--- config.mk ---
export PLATFORM = asap7
export DESIGN_NAME = game_state_ctrl_flat
export DESIGN_NICKNAME = d
export VERILOG_FILES = /design/src/rtl/game_state_ctrl_if.sv /design/src/rtl/game_state_ctrl.sv /design/src/flat_wrapper.sv
export SDC_FILE = /design/constraint.sdc
export NUM_CORES = 1
export LEC_CHECK = 0
export BUFFER_PORTS_ARGS = -buffer_cell BUFx2_ASAP7_75t_R
export CAP_MARGIN = 25
export CORE_MARGIN = 2
export CORE_UTILIZATION = 30
export CORNER = TC
export CTS_CLUSTER_DIAMETER = 10
export DETAILED_ROUTE_END_ITERATION = 7
export PLACE_DENSITY = 0.49
export SKIP_LAST_GASP = 1
export SLEW_MARGIN = 20
export SYNTH_ARGS = -nofsm -noshare
export SYNTH_HDL_FRONTEND = slang
export SYNTH_SLANG_ARGS = --single-unit
export TNS_END_PERCENT = 5
--- constraint.sdc ---
# times in ps, capacitances in fF
create_clock -name clk -period 300 [get_ports clk]
set_input_delay 30 -clock clk [delete_from_list [all_inputs] [get_ports clk]]
set_output_delay 30 -clock clk [all_outputs]
set_load 1 [all_outputs]
--- src/rtl/game_state_ctrl_if.sv ---
// Button, collision, tick and game-state signals shared between the sequencer
// and its sources/consumers.
interface game_state_ctrl_if;
  logic        btn_jump;
  logic        btn_reset;
  logic        collision;
  logic        game_tick;
  logic [1:0]  game_state;
  logic [13:0] score;
  logic [13:0] high_score;
  logic        start_pulse;

  modport master (
    output btn_jump, btn_reset, collision, game_tick,
    input  game_state, score, high_score, start_pulse
  );

  modport slave (
    input  btn_jump, btn_reset, collision, game_tick,
    output game_state, score, high_score, start_pulse
  );
endinterface

--- src/rtl/game_state_ctrl.sv ---
// Game sequencer: button/tick edge detection, INIT/START/END/RESET FSM,
// saturating score counter and session high score.
module game_state_ctrl #(
  parameter int LOCKOUT_CYCLES = 50_000_000,
  parameter int RESET_CYCLES   = 4,
  parameter int SCORE_MAX      = 9999
) (
  input logic              clk,
  input logic              rst,
  game_state_ctrl_if.slave bus
);
  localparam int SCORE_W = 14;
  localparam int LOCK_W  = $clog2(LOCKOUT_CYCLES + 1);
  localparam int RCNT_W  = $clog2(RESET_CYCLES + 1);
  localparam logic [SCORE_W-1:0] SCORE_SAT = SCORE_W'(SCORE_MAX);
  localparam logic [LOCK_W-1:0]  LOCK_LOAD = LOCK_W'(LOCKOUT_CYCLES - 1);
  localparam logic [RCNT_W-1:0]  RCNT_LOAD = RCNT_W'(RESET_CYCLES - 1);

  typedef enum logic [1:0] {
    ST_INIT  = 2'd0,
    ST_START = 2'd1,
    ST_END   = 2'd2,
    ST_RESET = 2'd3
  } state_t;

  function automatic logic [SCORE_W-1:0] sat_inc(input logic [SCORE_W-1:0] s);
    if (s >= SCORE_SAT) return SCORE_SAT;
    return s + SCORE_W'(1);
  endfunction

  function automatic logic [SCORE_W-1:0] max_score(input logic [SCORE_W-1:0] a,
                                                   input logic [SCORE_W-1:0] b);
    return (a > b) ? a : b;
  endfunction

  logic jump_sync_p0, jump_sync_p1, jump_edge_p2;
  logic rsb_sync_p0, rsb_sync_p1, rsb_edge_p2;
  logic tick_dly_p0;
  logic jump_press, reset_press, tick;

  state_t             state, state_nx;
  logic [SCORE_W-1:0] score_r, score_nx;
  logic [SCORE_W-1:0] hs_r, hs_nx;
  logic [LOCK_W-1:0]  lock_cnt, lock_nx;
  logic [RCNT_W-1:0]  rcnt, rcnt_nx;
  logic               start_r, start_nx;

  // Stage p0..p2: two-flop synchronizers followed by the edge flop
  always_ff @(posedge clk or negedge rst) begin
    if (!rst) begin
      jump_sync_p0 <= 1'b0;
      jump_sync_p1 <= 1'b0;
      jump_edge_p2 <= 1'b0;
      rsb_sync_p0  <= 1'b0;
      rsb_sync_p1  <= 1'b0;
      rsb_edge_p2  <= 1'b0;
      tick_dly_p0  <= 1'b1;
    end else begin
      jump_sync_p0 <= bus.btn_jump;
      jump_sync_p1 <= jump_sync_p0;
      jump_edge_p2 <= jump_sync_p1;
      rsb_sync_p0  <= bus.btn_reset;
      rsb_sync_p1  <= rsb_sync_p0;
      rsb_edge_p2  <= rsb_sync_p1;
      tick_dly_p0  <= bus.game_tick;
    end
  end

  assign jump_press  = jump_sync_p1 & ~jump_edge_p2;
  assign reset_press = rsb_sync_p1 & ~rsb_edge_p2;
  // game_tick is already in the clk domain, so only an edge detect is needed
  assign tick        = bus.game_tick & ~tick_dly_p0;

  always_ff @(posedge clk or negedge rst) begin
    if (!rst) begin
      state    <= ST_INIT;
      score_r  <= '0;
      hs_r     <= '0;
      lock_cnt <= '0;
      rcnt     <= '0;
      start_r  <= 1'b0;
    end else begin
      state    <= state_nx;
      score_r  <= score_nx;
      hs_r     <= hs_nx;
      lock_cnt <= lock_nx;
      rcnt     <= rcnt_nx;
      start_r  <= start_nx;
    end
  end

  always_comb begin
    state_nx = state;
    score_nx = score_r;
    hs_nx    = hs_r;
    lock_nx  = lock_cnt;
    rcnt_nx  = rcnt;
    start_nx = 1'b0;
    // A reset press outranks everything, including a same-cycle collision
    if (reset_press) begin
      state_nx = ST_RESET;
      rcnt_nx  = RCNT_LOAD;
      score_nx = '0;
    end else begin
      case (state)
        ST_INIT: begin
          if (jump_press) begin
            state_nx = ST_START;
            score_nx = '0;
            start_nx = 1'b1;
          end
        end
        ST_START: begin
          if (bus.collision) begin
            state_nx = ST_END;
            hs_nx    = max_score(hs_r, score_r);
            lock_nx  = LOCK_LOAD;
          end else if (tick) begin
            score_nx = sat_inc(score_r);
          end
        end
        ST_END: begin
          if (lock_cnt == '0) begin
            if (jump_press) begin
              state_nx = ST_RESET;
              rcnt_nx  = RCNT_LOAD;
              score_nx = '0;
            end
          end else begin
            lock_nx = lock_cnt - LOCK_W'(1);
          end
        end
        ST_RESET: begin
          score_nx = '0;
          if (rcnt == '0) state_nx = ST_INIT;
          else            rcnt_nx  = rcnt - RCNT_W'(1);
        end
        default: state_nx = ST_INIT;
      endcase
    end
  end

  assign bus.game_state  = state;
  assign bus.score       = score_r;
  assign bus.high_score  = hs_r;
  assign bus.start_pulse = start_r;
endmodule

--- src/flat_wrapper.sv ---
// flat-port wrapper written by rule: the top's interface ports become plain ports
module game_state_ctrl_flat 
#(
  parameter int LOCKOUT_CYCLES = 50_000_000,
  parameter int RESET_CYCLES   = 4,
  parameter int SCORE_MAX      = 9999
)
  (clk, rst, bus_btn_jump, bus_btn_reset, bus_collision, bus_game_tick, bus_game_state, bus_score, bus_high_score, bus_start_pulse);
  game_state_ctrl_if bus_i ();
  input logic clk;
  input logic rst;
  input wire logic [$bits(bus_i.btn_jump)-1:0] bus_btn_jump;
  input wire logic [$bits(bus_i.btn_reset)-1:0] bus_btn_reset;
  input wire logic [$bits(bus_i.collision)-1:0] bus_collision;
  input wire logic [$bits(bus_i.game_tick)-1:0] bus_game_tick;
  output wire logic [$bits(bus_i.game_state)-1:0] bus_game_state;
  output wire logic [$bits(bus_i.score)-1:0] bus_score;
  output wire logic [$bits(bus_i.high_score)-1:0] bus_high_score;
  output wire logic [$bits(bus_i.start_pulse)-1:0] bus_start_pulse;
  assign bus_i.btn_jump = bus_btn_jump;
  assign bus_i.btn_reset = bus_btn_reset;
  assign bus_i.collision = bus_collision;
  assign bus_i.game_tick = bus_game_tick;
  assign bus_game_state = bus_i.game_state;
  assign bus_score = bus_i.score;
  assign bus_high_score = bus_i.high_score;
  assign bus_start_pulse = bus_i.start_pulse;
  game_state_ctrl #(.LOCKOUT_CYCLES(LOCKOUT_CYCLES), .RESET_CYCLES(RESET_CYCLES), .SCORE_MAX(SCORE_MAX)) u_core (.clk(clk), .rst(rst), .bus(bus_i));
endmodule
==> results.md, run 1 <==
- Status: finished, violations left
- Failing checks: setup timing
- Mean cell area of the mapped netlist: 0.141 um2
- M2 wire length: 575 um
- Synthesis-to-layout area growth: 30.5%
- Most area-hungry cell type in the Yosys netlist: DFFASRHQNx1
- Synth Register Bits: 67
- Worst Path Arrival: 350 ps
- Synthesized cell area: 61.1 um2
- Hold Crit Depth: 3
- R2R depth: 7
- Async S/R FF share, synth: 100%
- Power per cell area: 11,800 mW/mm2
- Flop2flop setup slack: -3 ps
- R2R Path End: u_core.lock_cnt[18]
- Fin cells: 746
- Part of the cycle the worst path needs: 101%
- Post-route cell area: 79.8 um2
- IO Count: 37
- Core Area: 199 um2
- Routed len/inst: 1.99 um
- # DRC: 0
- Psw: 0.369 mW
- RSZ-0062 raised after global routing: yes
- Worst Path Required: 347 ps
- WS Path Type: reg -> reg
- CTS tree: built
- Starting density of the core: 30.7%
- Worst R2R Start: u_core.lock_cnt[2]
- Clock transition at path regs: 25 ps
- Fmax: 3300 MHz
- Largest net degree at the start of global routing: 35
- Clock Tree Root: BUFx4
- Vias in the first global route: 4,548
- Tot GR Track Use: 5.32%
- Cts bufs inserted: 9
- Via count: 4,830
- Clock power share: 21.9%
- DRT iter0 DRCs: 150
- GRT overflow: 0
- Final setup margin: -3.11 ps
- Nets: 643
- CP Max Fanout: 6
- WL M3: 800 um
- DR WL M4: 82 um
- Final wirelength: 1.48 mm
- Clock latency on the worst-skew pair: 65 ps
- Final core occ: 40.0%
- Via-to-Cell Ratio: 6.47
- CTS sink cnt: 67
- Hold Vio Cnt, Final: 0
- Post-synth top area share: 41.5%
- MaxCap Viol Count: 0
- Finish-stage setup viols: 6
- Worst VDD drop: 3.37 mV
- Area of the multi-input gates: 30.7 um2
- Power Internal: 0.570 mW
- Slew @ Worst Pin: 109 ps
- Share of post-route cells with drive strength above 1: 40.8%
- Max-slew headroom: 65.8%
- Die width: 18.3 um
- Net Sw Frac: 39.3%
- IO Port Bufs: 36
- Syn. warnings: 1
- Clock Path Buffers: 2
- Dpl cells: 702
- FILL cells: 1,015
- FF+latch area: 25.4 um2
- Drt first pass iters: 4
- Post-route ant nets: 0
- ANT cells: 0
- Critical Path Start Type: flip-flop
- H-tree depth: 3
- Yosys cell types: 37
- Lkg Pwr: 74.0 nW
- Worst min path class: in -> reg
- Dpl cell area: 75.2 um2
- Site row count: 52
- Max-slew violation count: 0
- CP endpoint kind: flip-flop
- Top FF cell, synth: DFFASRHQNx1
- Synthesized instance count: 433
- Sequential share of power: 27.3%
- DIE AREA: 334 um2
- Post-layout min period: 303 ps
- Worst Min Path Start: bus_collision
- Die height: 18.3 um
- Combinational power share: 50.8%
- First-pass GRT wire length: 2.33 mm
- Hold Path Sink: u_core.bus.game_state[0]
- Clock skew: 4.99 ps
- Seq/Total Area, Yosys: 41.5%
- Top cells by area, synth: DFFASRHQNx1 42%, INVx1 4.4%, AO21x1 4.3%
- Detailed Place HPWL: 1.11 mm
- RePlAce Congestion: 0.542
## power groups by stage
stage	Sequential (mW)	Clock (mW)	Combinational, mW
floorplan	0.260	0	0.326
global placement	0.262	0	0.426
detailed placement	0.263	0	0.428
CTS	0.256	0.210	0.448
global route	0.257	0.218	0.502
finish	0.256	0.205	0.477
## per-stage QoR
stage	worst slack [ps]	hold WS [ps]	power (mW)	setup TNS, ps
floorplan	-9.40	3.33	0.586	-176
global placement	-2.96	35.7	0.688	-3.65
detailed placement	-6.89	35.6	0.691	-16.9
CTS	-0.434	0.259	0.914	-0.543
global route	-8.39	0.294	0.977	-99.6
finish	-3.11	2.07	0.939	-9.60
## how the worst max path moves through the flow
stage                     slack (ps)           startpoint                   end  cells after the start
final                             -3   u_core.lock_cnt[2]   u_core.lock_cnt[18]                      7
after floorplan                   -9   u_core.lock_cnt[0]  u_core.bus.score[11]                      8
after CTS                       -0.4   u_core.lock_cnt[4]   u_core.lock_cnt[24]                      7
after detailed placement          -7  u_core.lock_cnt[12]   u_core.lock_cnt[18]                      7
after global routing              -8   u_core.lock_cnt[2]   u_core.lock_cnt[18]                      7
after global placement            -3  u_core.lock_cnt[12]   u_core.lock_cnt[18]                      7
## flip-flops by register name, indices dropped and copies added, names as in the netlist
signal and cells:
u_core.rsb_edge_p2 1, u_core.jump_sync_p0 1, u_core.rcnt 3, u_core.jump_edge_p2 1, u_core.rsb_sync_p0 1, u_core.bus.high_score 14, u_core.bus.score 14, u_core.lock_cnt 26
u_core.bus.game_state 2, u_core.rsb_sync_p1 1, u_core.jump_sync_p1 1, u_core.bus.start_pulse 1, u_core.tick_dly_p0 1
## final cells by class
type,instances,area share (%)
multi-input cells,278,38.5
flip-flops and latches,67,31.8
repair buffers,151,16.3
well taps,104,3.80
tie cells,67,3.67
inverters,63,3.51
clock buffers,12,1.88
clock inverters,4,0.457
## routing by layer
layer	up-vias	track usage, %	part of all wire (%)
M3	188	11.9	54
M2	2754	11.0	39
M5	0	1.28	1.7
M1	1854	-	-
M7	-	0	0
M4	34	1.44	5.5
M6	0	0	0
## repair_timing
item / CTS / global route
gates cloned: 0 / 1
setup endpoints to repair: 14 / 27
endpoints found under the hold margin: 22 / 0
pin swaps: 5 / 6
resized for setup: 3 / 5
setup buffers: 8 / 7
hold buffers: 12 / 0
## worst max-delay path, stage by stage, from the launching register on
cell         delay, ps
DFFASRHQNx1         69
AND4x2              49
NAND2x2             12
OR5x1               59
AO21x2              42
BUFx6f              26
AOI21x1             11
AO21x1              16
## placed cells by master (no fill, tap or decap), drive strengths merged, types with 5 or more instances in the layout
cell       netlist  routed
AO32             5       5
AND5             8       8
INV             63      67
DFFASRHQN       67      67
OR3             15      15
AND3            23      23
AO21            30      30
BUF             25     163
OAI21           16      16
AOI22           16      16
TIEHI            1      67
AOI21           19      19
AND4            15      15
AO22             5       5
OAI22            7       7
OA211            7       7
OR2              8       8
XNOR2           13      13
NAND2           21      21
AND2            28      28
OA21            22      23
## cells by family (layout without fill, tap and decap cells)
group	Yosys count	after routing	share of synthesized area [%]
xor gates and xnor gates	13	13	3.41
AOI/OAI and AO/OA	136	137	26.0
buffers and inverters	88	230	8.92
other	1	67	0.0715
and+or+nand+nor	128	128	20.1
DFF	67	67	41.5
## cell usage after synthesis (10+ instances only)
master / n
XNOR2x2: 13
OR3x1: 15
AOI21x1: 19
NAND2x1: 19
OA21x2: 22
AND3x1: 23
INVx1: 62
BUFx3: 10
AND4x1: 14
AND2x2: 28
DFFASRHQNx1: 67
AO21x1: 30
AOI22x1: 16
OAI21x1: 16
No activity file was read; power rests on OpenSTA's default activity.
==> run 2: changes to the inputs <==
Settings changed: PLACE_DENSITY 0.49 to 0.48.
Clock period 300 ps to 350 ps, I/O delays scaled along.
==> results.md, run 2 (synthesized netlist as in run 1, its figures left out) <==
- R2R depth: 6 (was 7)
- Post-layout min period: 334 ps (was 303 ps)
- WL M3: 738 um (was 800 um)
- Clock latency on the worst-skew pair: 64 ps (was 65 ps)
- Post_cts resized: 0 (was 3)
- CP endpoint kind: flip-flop (unchanged)
- MaxCap Viol Count: 0 (unchanged)
- Slew @ Worst Pin: 152 ps (was 109 ps)
- Core Area: 199 um2 (unchanged)
- CTS tree: built (unchanged)
- Clock Tree Root: BUFx4 (unchanged)
- CP most frequent cell: OA21x2
- WS Path Type: reg -> reg (unchanged)
- GRT overflow: 0 (unchanged)
- Post-route ant nets: 0 (unchanged)
- Slowest cell on the critical path: DFFASRHQNx1 (unchanged)
- Clock Path Buffers: 2 (unchanged)
- Max-slew violation count: 0 (unchanged)
- Routed len/inst: 2.11 um (was 1.99 um)
- Max reg flops: 26 (unchanged)
- RePlAce Congestion: 0.537 (was 0.542)
- Worst Path Arrival: 380 ps (was 350 ps)
- Hold Vio Cnt, Final: 0 (unchanged)
- Clock skew: 4.61 ps (was 4.99 ps)
- Power per cell area: 9740 mW/mm2 (was 11,800 mW/mm2)
- Part of the cycle the worst path needs: 95.5% (was 101%)
- Status: complete, no violations (was finished, violations left)
- Highest-count cells in the layout ignoring fill and taps: 67 x DFFASRHQNx1, 67 x TIEHIx1, 62 x INVx1 (was 94 x BUFx3, 67 x DFFASRHQNx1, 67 x TIEHIx1)
- Dpl cells: 645 (was 702)
- Die width: 18.3 um (unchanged)
- IO Port Bufs: 36 (unchanged)
- Drt first pass iters: 4 (unchanged)
- Final wirelength: 1.41 mm (was 1.48 mm)
- Tot GR Track Use: 5.13% (was 5.32%)
- FILL cells: 995 (was 1,015)
- Synthesis-to-layout area growth: 18.4% (was 30.5%)
- IO Count: 37 (unchanged)
- Die height: 18.3 um (unchanged)
- Largest net degree at the start of global routing: 28 (was 35)
- DR WL M4: 94 um (was 82 um)
- Cts bufs inserted: 9 (unchanged)
- Biggest register: u_core.lock_cnt (unchanged)
- ANT cells: 0 (unchanged)
- CTS sink cnt: 67 (unchanged)
- Via-to-Cell Ratio: 6.79 (was 6.47)
- Fin cells: 670 (was 746)
- Crit-path cells: AND4x2, AND2x2, AND5x2, OA21x2, OA21x2, OA22x2 (was AND4x2, NAND2x2, OR5x1, AO21x2, BUFx6f, AOI21x1, AO21x1)
- # DRC: 0 (unchanged)
- Critical path's largest stage delay: 75 ps (was 69 ps)
- Max-slew headroom: 52.6% (was 65.8%)
- Critical Path Start Type: flip-flop (unchanged)
- Lkg Pwr: 59.9 nW (was 74.0 nW)
- Worst VDD drop: 2.40 mV (was 3.37 mV)
- RSZ-0062 raised after global routing: no (was yes)
- Site row count: 52 (unchanged)
- First-pass GRT wire length: 2.23 mm (was 2.33 mm)
- Via count: 4,547 (was 4,830)
- Starting density of the core: 30.7% (unchanged)
- Clock transition at path regs: 24 ps (was 25 ps)
- DIE AREA: 334 um2 (unchanged)
- DRT iter0 DRCs: 156 (was 150)
- Fmax: 2990 MHz (was 3300 MHz)
- Detailed Place HPWL: 1.03 mm (was 1.11 mm)
- Worst min path class: in -> async (was in -> reg)
- M2 wire length: 551 um (was 575 um)
- Total Neg Setup Slack: 0 ps (was -9.60 ps)
- Vias in the first global route: 4,098 (was 4,548)
- Overall power: 0.705 mW (was 0.939 mW)
- CP Max Fanout: 16 (was 6)
- H-tree depth: 3 (unchanged)
- Share of post-route cells with drive strength above 1: 31.6% (was 40.8%)
- Worst Path Required: 396 ps (was 347 ps)
- Finish-stage setup viols: 0 (was 6)
- Nets: 567 (was 643)
==> run 2: timing repair <==
item                                   4_1_cts  5_1_grt
hold buffers                                 9        0
endpoints found under the hold margin       27        0
setup buffers                                0        0
==> run 2: per-stage QoR <==
| stage | hold WS, ps | utilization [%] | setup WS [ps] | area, um2 |
|---|---|---|---|---|
| floorplan | 8.33 | - | 31.2 | 64.0 |
| global placement | 40.6 | 35.0 | 27.2 | 69.9 |
| detailed placement | 40.6 | 35.0 | 23.8 | 69.9 |
| CTS | 3.55 | 36.3 | 17.3 | 72.4 |
| global route | 0.995 | 36.3 | 8.03 | 72.4 |
| finish | 1.37 | 36.3 | 15.9 | 72.4 |
==> run 2: critical path: cells and delay by family, from the launching register on <==
kind,cells,cell delay [ps]
flops,1,75
simple gates,3,131
compound gates,3,106
==> run 2: final cells by class <==
| cell class | count | area [um2] | share of cell area (%) |
|---|---|---|---|
| multi-input combinational | 277 | 30.3 | 41.8 |
| sequential | 67 | 25.4 | 35.1 |
| timing repair buffer | 76 | 6.11 | 8.44 |
| tap | 104 | 3.03 | 4.19 |
| tie | 67 | 2.93 | 4.05 |
| inverter | 63 | 2.80 | 3.87 |
| clock buffer | 12 | 1.50 | 2.07 |
| clock inverter | 4 | 0.365 | 0.504 |
==> run 2: layer usage <==
layer / part of all wire (%) / vias to the layer above / track usage [%]
M5: 1.9 / 0 / 1.35
M1: - / 1700 / -
M3: 52 / 199 / 10.9
M4: 6.7 / 37 / 1.62
M6: 0 / 0 / 0
M7: 0 / - / 0
M2: 39 / 2611 / 11.0
==> run 2: worst paths after layout <==
path / slack, ps / start / endpoint
min in group clk: 6 / bus_collision / u_core.bus.game_state[0]
hold / removal: 1 / rst / u_core.bus.high_score[2]
setup reg to reg: 16 / u_core.lock_cnt[2] / u_core.bus.score[1]
setup / recovery: 16 / u_core.lock_cnt[2] / u_core.bus.score[1]
max in group asynchronous: 243 / rst / u_core.lock_cnt[19]
hold reg to reg: 44 / u_core.rsb_sync_p0 / u_core.rsb_sync_p1
==> run 2: report_power, final <==
part           internal (mW)  total [mW]  switching (mW)
Sequential             0.201       0.227          0.0253
Combinational          0.123       0.300           0.177
Clock                 0.0856       0.178          0.0926
Total                  0.410       0.705           0.295
==> run 3: changes to the inputs <==
Settings changed: HOLD_SLACK_MARGIN set to 15.0.
==> results.md, run 3 (synthesized netlist as in run 1, its figures left out) <==
- Status: complete, no violations (unchanged)
- Crit-path cells: AND4x2, AND2x2, AND5x2, OA21x2, OA21x2, OA22x2 (unchanged)
- Synthesis-to-layout area growth: 19.2% (was 18.4%)
- Final wirelength: 1.43 mm (was 1.41 mm)
- CTS tree: built (unchanged)
- Hold Vio Cnt, Final: 0 (unchanged)
- CTS sink cnt: 67 (unchanged)
- Max reg flops: 26 (unchanged)
- Power Internal: 0.411 mW (was 0.410 mW)
- Detailed Place HPWL: 1.03 mm (unchanged)
- CP Max Fanout: 16 (unchanged)
- Worst slack, placed: 23.8 ps (unchanged)
- Core Area: 199 um2 (unchanged)
- Max-slew headroom: 52.7% (was 52.6%)
- Critical path's largest stage delay: 75 ps (about the same)
- Post-route ant nets: 0 (unchanged)
- Final setup margin: 17.3 ps (was 15.9 ps)
- RePlAce Congestion: 0.537 (unchanged)
- Worst VDD drop: 2.40 mV (about the same)
- CP endpoint kind: flip-flop (unchanged)
- Largest net degree at the start of global routing: 27 (was 28)
- RSZ-0062 raised after global routing: no (unchanged)
- Lkg Pwr: 60.3 nW (was 59.9 nW)
- Worst min path class: in -> reg (was in -> async)
- Clock latency on the worst-skew pair: 64 ps (about the same)
- Worst Path Arrival: 379 ps (was 380 ps)
- Clock transition at path regs: 24 ps (about the same)
- Biggest register: u_core.lock_cnt (unchanged)
- Vias in the first global route: 4,125 (was 4,098)
- Clock power share: 25.2% (was 25.3%)
- Nets: 574 (was 567)
- H-tree depth: 3 (unchanged)
- First-pass GRT wire length: 2.25 mm (was 2.23 mm)
- Post-route cell area: 72.9 um2 (was 72.4 um2)
- Combinational power share: 42.6% (about the same)
- Total Neg Setup Slack: 0 ps (unchanged)
- Share of post-route cells with drive strength above 1: 32.5% (was 31.6%)
- Part of the cycle the worst path needs: 95.0% (was 95.5%)
- Clock Path Buffers: 2 (unchanged)
- Clock Tree Root: BUFx4 (unchanged)
- Final core occ: 36.6% (was 36.3%)
- DRT iter0 DRCs: 140 (was 156)
- Power per cell area: 9690 mW/mm2 (was 9740 mW/mm2)
- M2 wire length: 561 um (was 551 um)
- Die height: 18.3 um (unchanged)
- Die width: 18.3 um (unchanged)
- Highest-count cells in the layout ignoring fill and taps: 67 x DFFASRHQNx1, 67 x TIEHIx1, 62 x INVx1 (unchanged)
- WS Path Type: reg -> reg (unchanged)
- MaxCap Viol Count: 0 (unchanged)
- WL M3: 743 um (was 738 um)
- Tot GR Track Use: 5.20% (was 5.13%)
- Site row count: 52 (unchanged)
- ANT cells: 0 (unchanged)
- Critical Path Start Type: flip-flop (unchanged)
- Post-layout min period: 333 ps (was 334 ps)
- Worst Path Required: 396 ps (about the same)
- GRT overflow: 0 (unchanged)
- Sequential share of power: 32.1% (was 32.2%)
- Slowest cell on the critical path: DFFASRHQNx1 (unchanged)
- Overall power: 0.706 mW (was 0.705 mW)
- Post_cts resized: 0 (unchanged)
- Routed len/inst: 2.11 um (about the same)
- DIE AREA: 334 um2 (unchanged)
- CP most frequent cell: OA21x2 (unchanged)
- # DRC: 0 (unchanged)
- DR WL M4: 93 um (was 94 um)
- IO Port Bufs: 36 (unchanged)
- Max-slew violation count: 0 (unchanged)
- Via-to-Cell Ratio: 6.78 (was 6.79)
- Drt first pass iters: 4 (unchanged)
- Starting density of the core: 30.7% (unchanged)
- Cts bufs inserted: 9 (unchanged)
- Post-CTS Setup Bufs: 0 (unchanged)
- Via count: 4,590 (was 4,547)
- IO Count: 37 (unchanged)
- Net Sw Frac: 41.7% (was 41.8%)
- Slew @ Worst Pin: 151 ps (was 152 ps)
- Fmax: 3010 MHz (was 2990 MHz)
- Finish-stage setup viols: 0 (unchanged)
- Dpl cell area: 69.9 um2 (unchanged)
- Psw: 0.295 mW (about the same)
- Clock skew: 4.64 ps (was 4.61 ps)
## run 3: path summary, 6_finish.rpt
check | start | endpoint | slack [ps] | cells after the start
setup / recovery | u_core.lock_cnt[2] | u_core.bus.score[1] | 17 | 6
hold / removal | bus_btn_reset | u_core.rsb_sync_p0 | 19 | 4
setup reg to reg | u_core.lock_cnt[2] | u_core.bus.score[1] | 17 | 6
hold reg to reg | u_core.rsb_sync_p0 | u_core.rsb_sync_p1 | 44 | 1
max in group asynchronous | rst | u_core.bus.start_pulse | 258 | 5
min in group asynchronous | rst | u_core.tick_dly_p0 | 34 | 5
## run 3: power by group through the flow
stage                     registers, mW  clock network (mW)  logic (mW)
after floorplan                   0.223                   0       0.277
after global placement            0.232                   0       0.298
after detailed placement          0.233                   0       0.298
after CTS                         0.227               0.182       0.302
after global routing              0.229               0.189       0.318
final                             0.227               0.178       0.301
## run 3: through the flow
step / hold slack, ps / std cells
after floorplan: 8.33 / 499
after global placement: 40.6 / 645
after detailed placement: 40.6 / 645
after CTS: 16.0 / 676
after global routing: 15.1 / 677
final: 19.1 / 677
## run 3: timing repair
item,CTS,global route
endpoints found under the hold margin,31,1
hold buffers,15,1
setup endpoints to repair,0,0
## run 3: layout make-up
class	count	area, um2
clock buffers	12	1.50
clock inverters	4	0.365
tie cells	67	2.93
flip-flops and latches	67	25.4
fillers	997	126
repair buffers	83	6.62
multi-input cells	277	30.3
well taps	104	3.03
inverters	63	2.80
## run 3: metal layers
layer	GRT usage [%]	share of wire [%]
M2	11.1	39
M3	11.0	52
M4	1.62	6.5
M5	1.37	2.2
M6	0	0
M7	0	0
## run 3: worst max-delay path: cells and delay by family (launching register included)
| kind | cells | cell delay [ps] |
|---|---|---|
| AO/OA/AOI/OAI | 3 | 105 |
| AND/OR/NAND/NOR | 3 | 131 |
| flip-flops | 1 | 75 |
